===== config.mk =====
export PLATFORM = asap7
export DESIGN_NAME = sd_audio_stream_ctrl
export DESIGN_NICKNAME = d
export VERILOG_FILES = /design/src/rtl/heartaware_pkg.sv /design/src/rtl/sync_edge_detect.sv /design/src/rtl/sd_audio_stream_ctrl.sv
export SDC_FILE = /design/constraint.sdc
export NUM_CORES = 1
export LEC_CHECK = 0
export BUFFER_PORTS_ARGS = -buffer_cell BUFx2_ASAP7_75t_R
export CAP_MARGIN = 15
export CORE_ASPECT_RATIO = 0.6
export CORE_MARGIN = 2
export CORE_UTILIZATION = 50
export CORNER = TC
export DETAILED_ROUTE_END_ITERATION = 12
export PLACE_DENSITY = 0.77
export SLEW_MARGIN = 5
export SYNTH_ARGS = -nofsm -noshare
export SYNTH_HDL_FRONTEND = slang
export SYNTH_SLANG_ARGS = --single-unit

===== constraint.sdc =====
# times in ps, capacitances in fF
create_clock -name clk_100mhz -period 555 [get_ports clk_100mhz]
set_input_delay 111 -clock clk_100mhz [delete_from_list [all_inputs] [get_ports clk_100mhz]]
set_output_delay 111 -clock clk_100mhz [all_outputs]
set_load 1 [all_outputs]

===== src/rtl/heartaware_pkg.sv =====
// heartaware_pkg: shared SD block/FIFO sizes and the streamer FSM encoding (also the state_dbg code).
package heartaware_pkg;
  localparam int SD_BLOCK_BYTES   = 512;
  localparam int AUDIO_FIFO_DEPTH = 16384;
  typedef enum logic [2:0] {
    ST_IDLE      = 3'd0,
    ST_WAIT_ROOM = 3'd1,
    ST_ISSUE     = 3'd2,
    ST_XFER      = 3'd3,
    ST_NEXT      = 3'd4,
    ST_DRAIN     = 3'd5
  } state_e;
endpackage


===== src/rtl/sync_edge_detect.sv =====
// sync_edge_detect: 2-flop synchronizer plus registered rising-edge pulse (pulse 3 cycles after the edge).
module sync_edge_detect (
  input  logic clk_i,
  input  logic rst_ni,
  input  logic d_i,
  output logic pulse_o
);
  logic [2:0] sync_q;
  logic       pulse_q;
  always_ff @(posedge clk_i or negedge rst_ni) begin
    if (!rst_ni) begin
      sync_q  <= '0;
      pulse_q <= 1'b0;
    end else begin
      sync_q  <= {sync_q[1:0], d_i};
      pulse_q <= sync_q[1] & ~sync_q[2];
    end
  end
  assign pulse_o = pulse_q;
endmodule


===== src/rtl/sd_audio_stream_ctrl.sv =====
// sd_audio_stream_ctrl: walks SD blocks into the sample FIFO and paces FIFO pops at the sample rate.
module sd_audio_stream_ctrl
  import heartaware_pkg::*;
#(
  parameter int BLOCK_BYTES = SD_BLOCK_BYTES,
  parameter int FIFO_DEPTH  = AUDIO_FIFO_DEPTH,
  parameter int CNT_W       = 14
) (
  input  logic             clk_100mhz,
  input  logic             reset_n,
  input  logic             start,
  input  logic             stop,
  input  logic             loop_en,
  input  logic [31:0]      start_addr,
  input  logic [31:0]      end_addr,
  input  logic             sample_clk,
  input  logic             sd_ready,
  input  logic             sd_byte_available,
  input  logic [CNT_W-1:0] fifo_count,
  input  logic             fifo_full,
  input  logic             fifo_empty,
  output logic             sd_rd,
  output logic [31:0]      sd_adr,
  output logic             fifo_wr_en,
  output logic             fifo_rd_en,
  output logic             busy,
  output logic             playing,
  output logic             overflow,
  output logic [15:0]      underrun_count,
  output logic [2:0]       state_dbg
);
  localparam int               BC_W     = $clog2(BLOCK_BYTES + 1);
  localparam logic [BC_W-1:0]  BLK_CNT  = BC_W'(BLOCK_BYTES);
  localparam logic [CNT_W:0]   ROOM_MAX = (CNT_W+1)'(FIFO_DEPTH - BLOCK_BYTES);
  localparam logic [31:0]      ADR_STEP = 32'(BLOCK_BYTES);

  state_e            state_q, state_d;
  logic [31:0]       adr_q, adr_d;
  logic [BC_W-1:0]   byte_cnt_q, byte_cnt_d;
  logic [15:0]       under_q, under_d;
  logic              stop_pend_q, stop_pend_d;
  logic              playing_q, playing_d;
  logic              overflow_q, overflow_d;
  logic              wr_q, wr_d;
  logic              rd_q, rd_d;
  logic              byte_edge, tick, room;

  sync_edge_detect u_byte_sync (
    .clk_i(clk_100mhz), .rst_ni(reset_n), .d_i(sd_byte_available), .pulse_o(byte_edge)
  );
  sync_edge_detect u_tick_sync (
    .clk_i(clk_100mhz), .rst_ni(reset_n), .d_i(sample_clk), .pulse_o(tick)
  );

  assign room = {1'b0, fifo_count} <= ROOM_MAX;

  always_ff @(posedge clk_100mhz or negedge reset_n) begin
    if (!reset_n) begin
      state_q     <= ST_IDLE;
      adr_q       <= '0;
      byte_cnt_q  <= '0;
      under_q     <= '0;
      stop_pend_q <= 1'b0;
      playing_q   <= 1'b0;
      overflow_q  <= 1'b0;
      wr_q        <= 1'b0;
      rd_q        <= 1'b0;
    end else begin
      state_q     <= state_d;
      adr_q       <= adr_d;
      byte_cnt_q  <= byte_cnt_d;
      under_q     <= under_d;
      stop_pend_q <= stop_pend_d;
      playing_q   <= playing_d;
      overflow_q  <= overflow_d;
      wr_q        <= wr_d;
      rd_q        <= rd_d;
    end
  end

  always_comb begin
    state_d     = state_q;
    adr_d       = adr_q;
    byte_cnt_d  = byte_cnt_q;
    under_d     = under_q;
    stop_pend_d = stop_pend_q;
    playing_d   = playing_q;
    overflow_d  = overflow_q;
    wr_d        = 1'b0;
    rd_d        = 1'b0;
    if (playing_q && tick) begin
      if (!fifo_empty) rd_d = 1'b1;
      else if (under_q != 16'hFFFF) under_d = under_q + 16'd1;
    end
    case (state_q)
      ST_IDLE: begin
        if (stop) playing_d = 1'b0;
        else if (start) begin
          adr_d       = start_addr;
          byte_cnt_d  = '0;
          overflow_d  = 1'b0;
          under_d     = '0;
          stop_pend_d = 1'b0;
          state_d     = ST_WAIT_ROOM;
        end
      end
      ST_WAIT_ROOM: begin
        if (stop) begin
          playing_d = 1'b0;
          state_d   = ST_IDLE;
        end else if (room && sd_ready) state_d = ST_ISSUE;
      end
      ST_ISSUE: begin
        if (stop) stop_pend_d = 1'b1;
        if (!sd_ready) begin
          byte_cnt_d = '0;
          state_d    = ST_XFER;
        end
      end
      ST_XFER: begin
        if (stop) stop_pend_d = 1'b1;
        if (byte_edge) begin
          // A byte that finds the FIFO full is dropped but still counts toward the block.
          if (fifo_full) overflow_d = 1'b1;
          else wr_d = 1'b1;
          if (byte_cnt_q != BLK_CNT) byte_cnt_d = byte_cnt_q + 1'b1;
        end else if (byte_cnt_q == BLK_CNT && sd_ready) begin
          if (stop || stop_pend_q) begin
            playing_d   = 1'b0;
            stop_pend_d = 1'b0;
            state_d     = ST_IDLE;
          end else begin
            playing_d = 1'b1;
            state_d   = ST_NEXT;
          end
        end
      end
      ST_NEXT: begin
        if (stop) begin
          playing_d = 1'b0;
          state_d   = ST_IDLE;
        end else if (adr_q == end_addr && !loop_en) state_d = ST_DRAIN;
        else begin
          adr_d   = (adr_q == end_addr) ? start_addr : adr_q + ADR_STEP;
          state_d = ST_WAIT_ROOM;
        end
      end
      ST_DRAIN: begin
        if (stop || fifo_empty) begin
          playing_d = 1'b0;
          state_d   = ST_IDLE;
        end
      end
      default: state_d = ST_IDLE;
    endcase
  end

  assign sd_rd          = state_q == ST_ISSUE;
  assign sd_adr         = adr_q;
  assign fifo_wr_en     = wr_q;
  assign fifo_rd_en     = rd_q;
  assign busy           = state_q != ST_IDLE;
  assign playing        = playing_q;
  assign overflow       = overflow_q;
  assign underrun_count = under_q;
  assign state_dbg      = state_q;
endmodule


==> flow_summary.toml, run 1 <==
[run_status]
status = "complete, no violations"

[clocking]
clk_latency_ps = 64
postCtsSetupBuffers = 0
holdBufCountCts = 0
clk_path_buf_depth = 2
cts_root_buffer = "BUFx4"
cts_resized = 0
clock_sinks = 74
cts_tree = "built"
htree_levels = 3
tritoncts.num_buffers = 9
cts.clk_slew.worst_paths_ps = 24

[timing]
whs_ps = 45.9
fin_worst_skew_ps = 4.44
worst_pin_slew_ps = 197
slew_headroom_pct = 38.4
setup_viol = 0
finalCritPeriodShare_pct = 82.2
finalCriticalPeriod_ps = 456
finalSetupTns_ps = 0
hold_violations = 0
timing.fmax_mhz = 2190
slew_viol_final = 0
grt_setup_unrepaired = "false"

[worst_setup_path]
crit_top_cell = "OR5x1"
start_kind = "flop"
cpMaxStageDelayCell = "DFFASRHQNx1"
cp.arrival_ps = 502
cp_max_fo = 29
critPathMaxStageDelay_ps = 87
critPathKind = "flop to flop"
required_ps = 601
end_kind = "flop"
reg2reg_slack_ps = 99
path_cells = "XNOR2x2 -> OR4x1 -> OR5x1 -> OR5x1 -> AND2x4 -> NAND2x2 -> OA21x2"

[grt]
grt_pass1_vias = 5309
grt-ovfl-total = 0
grt_max_degree = 43
grt_pass1_wl_um = 2850
track_usage_pct = 8.51

[drt]
post-route-drc-count = 0
wl_per_cell_um = 2.35
postRouteAntennaNets = 0
avgViaCountPerCell = 7.34
first_pass_iters = 4
vias = 5848
drt-total-wl_um = 1870
first_iter_violations = 104

[run]
drv_cap = 0

[power]
internal_power_mw = 0.424
total_power_mw = 0.708
pwr-share-clk_pct = 15.5
p_seq_share_pct = 37.6
comb_power_share_pct = 46.9
switching_share_pct = 40.1
powerDensity_nw_per_um2 = 8150
p_leak_nw = 62.0
vdd_drop_max_v = 0.00306
p_sw_mw = 0.284

[synth]
ys_top_cells_by_area = "DFFASRHQNx1, AO21x1, XNOR2x2"
synth_ff_type = "DFFASRHQNx1"
synth_cells = 524
synth_area_sq_um = 72.2
ys.warnings.count = 1
async_flop_share_pct = 100
syn_area_per_cell_sq_um = 0.138
yosysSeqAreaShare_pct = 38.9
yosysTopAreaCellShare_pct = 38.9
ys_ff_latch = 74
synth_top_area_cell = "DFFASRHQNx1"
synth_cell_types = 43

[floorplanning]
fp.dieArea_sq_um = 260
start_util_pct = 52.4
rows = 33
ios = 145
core_sq_um = 138
die_x_um = 19.5
die_height_um = 13.3

[final_layout]
regArea_sq_um = 28.1
drive_gt1_share_pct = 38.2
mostFrequentLayoutCell = "BUFx2"
antenna_cells = 0
nNetsFinal = 815
fillers = 770
area_delta_synth_final_pct = 20.4
multiInputGateArea_sq_um = 37.6
layout_common_cells = "BUFx2, INVx1, DFFASRHQNx1, TIEHIx1, AO21x1"
fin_util_pct = 63.1

[placement]
port_buffers = 144
place_congestion = 0.604
place_hpwl_um = 1490

[min_path]
hp-class = "input port to flop"
-- sequential cells by signal, indices dropped and copies added, names as in the netlist --
name,count
byte_cnt_q,10
fifo_rd_en,1
fifo_wr_en,1
overflow,1
playing,1
sd_adr,32
state_dbg,3
stop_pend_q,1
u_byte_sync.pulse_o,1
u_byte_sync.sync_q,3
u_tick_sync.pulse_o,1
u_tick_sync.sync_q,3
underrun_count,16
-- critical path: cells and delay by family (launching register included) --
family	cells	cell delay, ps
xor gates and xnor gates	1	46
and+or+nand+nor	5	265
AOI/OAI and AO/OA	1	29
DFF	1	87
-- worst paths after layout --
kind	depth (start not counted)	endpoint	startpoint
min in group asynchronous	1	sd_adr[8]	reset_n
max reg2reg	7	sd_adr[1]	sd_adr[13]
max in group asynchronous	2	state_dbg[2]	reset_n
max	7	sd_adr[1]	sd_adr[13]
min	1	u_byte_sync.sync_q[0]	sd_byte_available
min reg2reg	1	u_byte_sync.sync_q[1]	u_byte_sync.sync_q[0]
-- per-stage QoR --
stage	std cells	worst slack [ps]	cell area [sq um]
2_1_floorplan	597	139	75.3
3_3_place_gp	782	69.6	85.1
3_5_place_dp	782	64.7	85.1
4_1_cts	797	107	86.9
5_1_grt	797	91.5	86.9
6_report	797	99.0	86.9
-- power by group through the flow --
stage | logic, mW | clock network [mW] | registers [mW]
6_report | 0.332 | 0.110 | 0.267
3_3_place_gp | 0.327 | 0 | 0.266
5_1_grt | 0.349 | 0.116 | 0.269
3_5_place_dp | 0.331 | 0 | 0.268
4_1_cts | 0.333 | 0.111 | 0.264
2_1_floorplan | 0.284 | 0 | 0.234
-- logic make-up (layout without fill, tap and decap cells) --
family / after synthesis / in the layout / synth area share (%)
buffers and inverters: 107 / 241 / 8.93
and+or+nand+nor: 168 / 168 / 22.3
DFF: 74 / 74 / 38.9
AOI/OAI and AO/OA: 127 / 127 / 19.3
xor gates and xnor gates: 47 / 47 / 10.5
other: 1 / 74 / 0.0606
-- final cells by class --
class / instances / share of cell area [%]
Clock buffer: 12 / 1.73
Clock inverter: 3 / 0.285
Inverter: 79 / 3.98
Multi-Input combinational cell: 342 / 43.3
Sequential cell: 74 / 32.3
Tap cell: 66 / 2.22
Tie cell: 74 / 3.73
Timing Repair Buffer: 147 / 12.5
-- cell usage after synthesis (9+ instances only) --
library cell,instances
AND4x1,12
AND3x1,24
BUFx2,15
OR2x2,11
OR5x1,13
XNOR2x2,24
OR3x1,28
OA21x2,19
AND2x2,19
XOR2x2,19
NOR2x1,15
NAND2x1,19
DFFASRHQNx1,74
OAI21x1,17
AO21x1,50
AO32x1,9
OR4x1,13
INVx1,79
-- metal layers --
metal	GRT usage (%)	vias to the layer above	routed length, um
M3	15.0	496	806
M7	0	-	0
M5	3.08	2	93
M4	4.53	100	261
M2	19.4	3131	710
M6	0	0	0
M1	-	2119	-
Power figures use the tool's default switching activity.
==> run 2: changes to the inputs <==
--- a/config.mk
+++ b/config.mk
@@ -5,6 +5,7 @@
 export SDC_FILE = /design/constraint.sdc
 export NUM_CORES = 1
 export LEC_CHECK = 0
+export ABC_AREA = 1
 export BUFFER_PORTS_ARGS = -buffer_cell BUFx2_ASAP7_75t_R
 export CAP_MARGIN = 15
 export CORE_ASPECT_RATIO = 0.6
@@ -12,7 +13,7 @@
 export CORE_UTILIZATION = 50
 export CORNER = TC
 export DETAILED_ROUTE_END_ITERATION = 12
-export PLACE_DENSITY = 0.77
+export PLACE_DENSITY = 0.74
 export SLEW_MARGIN = 5
 export SYNTH_ARGS = -nofsm -noshare
 export SYNTH_HDL_FRONTEND = slang
==> constraint.sdc (replaced) <==
# times in ps, capacitances in fF
create_clock -name clk_100mhz -period 447 [get_ports clk_100mhz]
set_input_delay 89.4 -clock clk_100mhz [delete_from_list [all_inputs] [get_ports clk_100mhz]]
set_output_delay 89.4 -clock clk_100mhz [all_outputs]
set_load 1 [all_outputs]
==> run 2 against run 1 <==
  * Synthesized cell count increased by 52%
  * Fmax increased by 26%
  * Non-clock buffer count increased by 7
  * Sequential share of layout area decreased by 7.1 points
  * Largest power group unchanged
==> flow_summary.toml, run 2 <==
[grt]
grt_pass1_wl_um = 3390
grtUsagem3_pct = 13.1
grt_pass1_vias = 6121
grt-ovfl-total = 0
grt-busiest-layer = "M2"
grtUsagem4_pct = 3.15
track_usage_pct = 8.33
use_m2_pct = 22.1
grt_max_degree = 32

[power]
internal_power_mw = 0.638
comb_power_share_pct = 59.0
p_leak_nw = 77.1
powerDensity_nw_per_um2 = 11100
switching_share_pct = 48.4
vdd_drop_max_v = 0.00387
p_sw_mw = 0.599
p_seq_share_pct = 29.8
total_power_mw = 1.24
pwr-share-clk_pct = 11.2

[timing]
setup_viol = 0
fin_worst_skew_ps = 5.29
grt_setup_unrepaired = "false"
finalSetupTns_ps = 0
whs_ps = 22.0
slew_headroom_pct = 51.5
hold_violations = 0
timing.fmax_mhz = 2750
worst_pin_slew_ps = 155
fin_ws_ps = 84.0
finalCriticalPeriod_ps = 363
finalCritPeriodShare_pct = 81.2
slew_viol_final = 0

[clocking]
cts.clk_slew.worst_paths_ps = 27
clk_latency_ps = 67
cts_root_buffer = "BUFx4"
holdBufCountCts = 0
cts_tree = "built"
htree_levels = 3
clk_path_buf_depth = 2
tritoncts.num_buffers = 9
cts_resized = 0
postCtsSetupBuffers = 0
clock_sinks = 74

[floorplanning]
ios = 145
die_x_um = 22.0
die_height_um = 14.8
rows = 39
fp.dieArea_sq_um = 325
start_util_pct = 51.5
core_sq_um = 188

[worst_setup_path]
critPathMaxStageDelay_ps = 88
reg2reg_slack_ps = 84
cp.arrival_ps = 411
worstPathBufferInverterCount = 2
required_ps = 495
crit_top_cell = "NAND2x1"
path_delay_family = "simple AND/OR/NAND/NOR gates"
end_kind = "flop"
cp_max_fo = 21
cpMaxStageDelayCell = "DFFASRHQNx1"
critPathKind = "flop to flop"
start_kind = "flop"
path_cells = "XOR2x2 -> NAND2x1 -> INVx1 -> NAND2x1 -> NOR2x1 -> NAND2x1 -> OAI21x1 -> BUFx3 -> NOR2x1 -> OAI21x1 -> NAND2x1"

[final_layout]
antenna_cells = 0
drive_gt1_share_pct = 28.9
area_delta_synth_final_pct = 15.0
largest_register_ffs = 32
fillers = 1097
layout_common_cells = "NAND2x1, BUFx2, NOR2x1"
mostFrequentLayoutCell = "NAND2x1"
fin_util_pct = 59.2
nNetsFinal = 1086

[synth]
ys_ff_latch = 74
syn_area_per_cell_sq_um = 0.122
yosysSeqAreaShare_pct = 29.0
synth_cell_types = 38
ys_top_cells_by_area = "DFFASRHQNx1, NAND2x1, NOR2x1"
synth_common_cells = "NAND2x1, NOR2x1, INVx1"
synth_ff_type = "DFFASRHQNx1"
synth_cells = 797
yosysTopAreaCellShare_pct = 29.0
async_flop_share_pct = 100
ys.warnings.count = 1
yosysMostFrequentCell = "NAND2x1"
synth_area_sq_um = 96.9
synth_top_area_cell = "DFFASRHQNx1"

[drt]
wl_per_cell_um = 2.06
vias = 7101
first_pass_iters = 5
post-route-drc-count = 0
postRouteAntennaNets = 0
drt-total-wl_um = 2230
avgViaCountPerCell = 6.57
first_iter_violations = 175

[placement]
pre_cts_slack_ps = 82.4
place_congestion = 0.582
port_buffers = 144
place_hpwl_um = 1850

[run]
drv_cap = 0

[min_path]
hp-class = "input port to flop"

[run_status]
status = "complete, no violations"
-- run 2: stage by stage --
step	instances	instance area [sq um]
after floorplan	870	100
after global placement	1065	110
after detailed placement	1065	110
after CTS	1081	111
after global routing	1081	111
final	1081	111
-- run 2: metal layers --
| layer | up-vias | wire length (um) |
|---|---|---|
| M1 | 2757 | - |
| M2 | 3787 | 972 |
| M3 | 454 | 848 |
| M4 | 103 | 274 |
| M5 | 0 | 129 |
| M6 | 0 | 0 |
| M7 | - | 0 |
-- run 2: cells by family (layout without fill, tap and decap cells) --
logic type | after synthesis | in the layout | share of synthesized area, %
AO/OA/AOI/OAI | 123 | 123 | 14.4
buffers and inverters | 166 | 299 | 10.6
XOR/XNOR | 66 | 66 | 10.9
flip-flops | 74 | 74 | 29.0
other | 1 | 74 | 0.0452
AND/OR/NAND/NOR | 367 | 367 | 35.1
-- run 2: cell type report --
type	instances	area, sq um	area share [%]
flip-flops and latches	74	28.1	25.2
well taps	78	2.27	2.04
repair buffers	154	11.5	10.3
clock inverters	5	0.437	0.393
tie cells	74	3.24	2.91
inverters	129	6.07	5.45
clock buffers	11	1.30	1.17
multi-input cells	556	58.5	52.5
-- run 2: worst register-to-register path, stage by stage, from the launching register on --
cell	delay (ps)
DFFASRHQNx1	88
XOR2x2	46
NAND2x1	20
INVx1	14
NAND2x1	17
NOR2x1	14
NAND2x1	19
OAI21x1	15
BUFx3	44
NOR2x1	41
OAI21x1	15
NAND2x1	14
-- run 2: power by group through the flow --
stage / registers [mW] / clock network, mW / logic (mW)
final: 0.369 / 0.138 / 0.730
after CTS: 0.368 / 0.139 / 0.736
after detailed placement: 0.373 / 0 / 0.733
after global placement: 0.372 / 0 / 0.730
after floorplan: 0.314 / 0 / 0.681
after global routing: 0.375 / 0.145 / 0.771
-- run 2: path summary, 6_finish.rpt --
| kind | from | endpoint | depth (start not counted) |
|---|---|---|---|
| min reg2reg | u_byte_sync.sync_q[0] | u_byte_sync.sync_q[1] | 1 |
| max in group asynchronous | reset_n | fifo_rd_en | 2 |
| max | sd_adr[24] | sd_adr[20] | 11 |
| max reg2reg | sd_adr[24] | sd_adr[20] | 11 |
| min in group asynchronous | reset_n | sd_adr[1] | 1 |
| min | sd_byte_available | u_byte_sync.sync_q[0] | 1 |
==> run 3: changes to the inputs <==
--- a/config.mk
+++ b/config.mk
@@ -13,7 +13,7 @@
 export CORE_UTILIZATION = 50
 export CORNER = TC
 export DETAILED_ROUTE_END_ITERATION = 12
-export PLACE_DENSITY = 0.74
+export PLACE_DENSITY = 0.77
 export SLEW_MARGIN = 5
 export SYNTH_ARGS = -nofsm -noshare
 export SYNTH_HDL_FRONTEND = slang
==> constraint.sdc (replaced) <==
# times in ps, capacitances in fF
create_clock -name clk_100mhz -period 300 [get_ports clk_100mhz]
set_input_delay 60 -clock clk_100mhz [delete_from_list [all_inputs] [get_ports clk_100mhz]]
set_output_delay 60 -clock clk_100mhz [all_outputs]
set_load 1 [all_outputs]
==> run 3 against run 2 <==
  * The flow now finishes with violations (negative setup slack)
  * Final cell count is 15% higher
  * Core utilization is 9.8 points higher
  * Total power is 80% higher
  * Worst hold slack worse by 18 ps
  * Critical path type unchanged
==> flow_summary.toml, run 3 (synthesis results as in run 2) <==
[drt]
vias = 7812
avgViaCountPerCell = 6.31
drt-total-wl_um = 2420
post-route-drc-count = 0
wl_m4_um = 337
first_pass_iters = 4
wl_m2_um = 943
wl_per_cell_um = 1.95
first_iter_violations = 124
wl_m3_um = 1010
postRouteAntennaNets = 0

[min_path]
min-delay-start = "fifo_full"
hp-class = "input port to flop"

[timing]
finalSetupTns_ps = -737
worst_pin_slew_ps = 70.8
finalCritPeriodShare_pct = 110
slew_headroom_pct = 77.9
slew_viol_final = 0
fin_ws_ps = -29.0
hold_violations = 0
setup_viol = 32
finalCriticalPeriod_ps = 329
timing.fmax_mhz = 3040
grt_setup_unrepaired = "true"
fin_worst_skew_ps = 5.84

[worst_setup_path]
critPathKind = "flop to flop"
rr_startpoint = "sd_adr[13]"
crit_top_cell = "NAND2x1"
cp_max_fo = 6
path_delay_family = "buffers and inverters"
worstPathBufferInverterCount = 3
start_kind = "flop"
required_ps = 349
end_kind = "flop"
cp.arrival_ps = 378
cp-startpoint = "sd_adr[13]"
path_cells = "BUFx3 -> XOR2x2 -> NAND2x1 -> NOR2x1 -> NAND2x1 -> NOR2x1 -> AOI21x1 -> BUFx6f -> BUFx12f -> NOR2x2 -> OAI21x1 -> NAND2x1"
critPathMaxStageDelay_ps = 81
cpMaxStageDelayCell = "DFFASRHQNx1"

[clocking]
cts_tree = "built"
htree_levels = 3
tritoncts.num_buffers = 9
clock_sinks = 74
cts.clk_slew.worst_paths_ps = 26
cts_root_buffer = "BUFx4"
clk_path_buf_depth = 2
clk_latency_ps = 67

[grt]
grt_max_degree = 26
grt-ovfl-total = 0
grt_pass1_wl_um = 3730
grt_pass1_vias = 7151
track_usage_pct = 9.07

[final_layout]
mostFrequentLayoutCell = "BUFx2"
nNetsFinal = 1244
antenna_cells = 0
largest_register_ffs = 32
layout_common_cells = "BUFx2, NAND2x1, BUFx3"
area_delta_synth_final_pct = 34.0
drive_gt1_share_pct = 40.8

[floorplanning]
ios = 145
die_height_um = 14.8
fp.dieArea_sq_um = 325
die_x_um = 22.0
start_util_pct = 51.5
core_sq_um = 188
rows = 39

[power]
internal_power_mw = 1.23
total_power_mw = 2.23
comb_power_share_pct = 70.5
p_sw_mw = 0.990
powerDensity_nw_per_um2 = 17200
p_seq_share_pct = 20.8
p_leak_nw = 107
vdd_drop_max_v = 0.00517
pwr-share-clk_pct = 8.7
switching_share_pct = 44.5

[run]
drv_cap = 0

[run_status]
violations = "negative setup slack"
status = "finished, violations left"

[placement]
place_hpwl_um = 1960
port_buffers = 144
place_congestion = 0.562
## run 3: path summary, 6_finish.rpt
kind                                              end  slack [ps]  cells past startpoint
worst min-delay path                       fifo_wr_en           4                      2
min in group asynchronous           underrun_count[6]           6                      2
worst min register to register  u_tick_sync.sync_q[2]          46                      1
worst max-delay path                       sd_adr[24]         -29                     12
worst max register to register             sd_adr[24]         -29                     12
max in group asynchronous               byte_cnt_q[4]         215                      3
## run 3: final cells by class
class | count | area [sq um]
tie | 74 | 3.24
tap | 78 | 2.27
sequential | 74 | 28.1
timing repair buffer | 312 | 27.9
multi-input combinational | 556 | 60.6
fill | 1068 | 58.5
clock buffer | 10 | 1.12
inverter | 129 | 6.08
clock inverter | 5 | 0.467
## run 3: worst reg2reg max path: stages (launching register included)
cell and delay (ps):
DFFASRHQNx1 81, BUFx3 35, XOR2x2 37, NAND2x1 11, NOR2x1 12, NAND2x1 12, NOR2x1 14, AOI21x1 21
BUFx6f 28, BUFx12f 25, NOR2x2 12, OAI21x1 12, NAND2x1 12
## run 3: what timing repair did
item                       in CTS  in global routing
gates cloned                    1                  0
resized for setup              28                  7
hold endpoints to repair       11                  0
setup endpoints to repair      33                 48
setup buffers                  19                  9
pin swaps                      11                  6
hold buffers                    3                  0
## run 3: layer usage
| layer | part of all wire (%) | track usage, % |
|---|---|---|
| M2 | 39 | 21.9 |
| M3 | 42 | 15.8 |
| M4 | 14 | 4.10 |
| M5 | 5.5 | 2.72 |
| M6 | 0 | 0 |
| M7 | 0 | 0 |
## run 3: stage by stage
step | setup slack, ps | cells | instance area (sq um) | utilization [%] | hold slack, ps
floorplan | -17.3 | 870 | 101 | - | 38.8
global placement | -27.7 | 1191 | 123 | 65.2 | 47.7
detailed placement | -27.9 | 1191 | 123 | 65.2 | 47.9
CTS | -23.5 | 1229 | 129 | 68.3 | 1.68
global route | -38.0 | 1238 | 130 | 68.9 | 0.149
finish | -29.0 | 1238 | 130 | 68.9 | 4.16
## run 3: power by group through the flow
stage / logic (mW) / clock network (mW) / registers, mW
floorplan: 1.03 / 0 / 0.467
global placement: 1.43 / 0 / 0.480
detailed placement: 1.44 / 0 / 0.481
finish: 1.57 / 0.194 / 0.462
global route: 1.64 / 0.206 / 0.469
CTS: 1.54 / 0.197 / 0.462
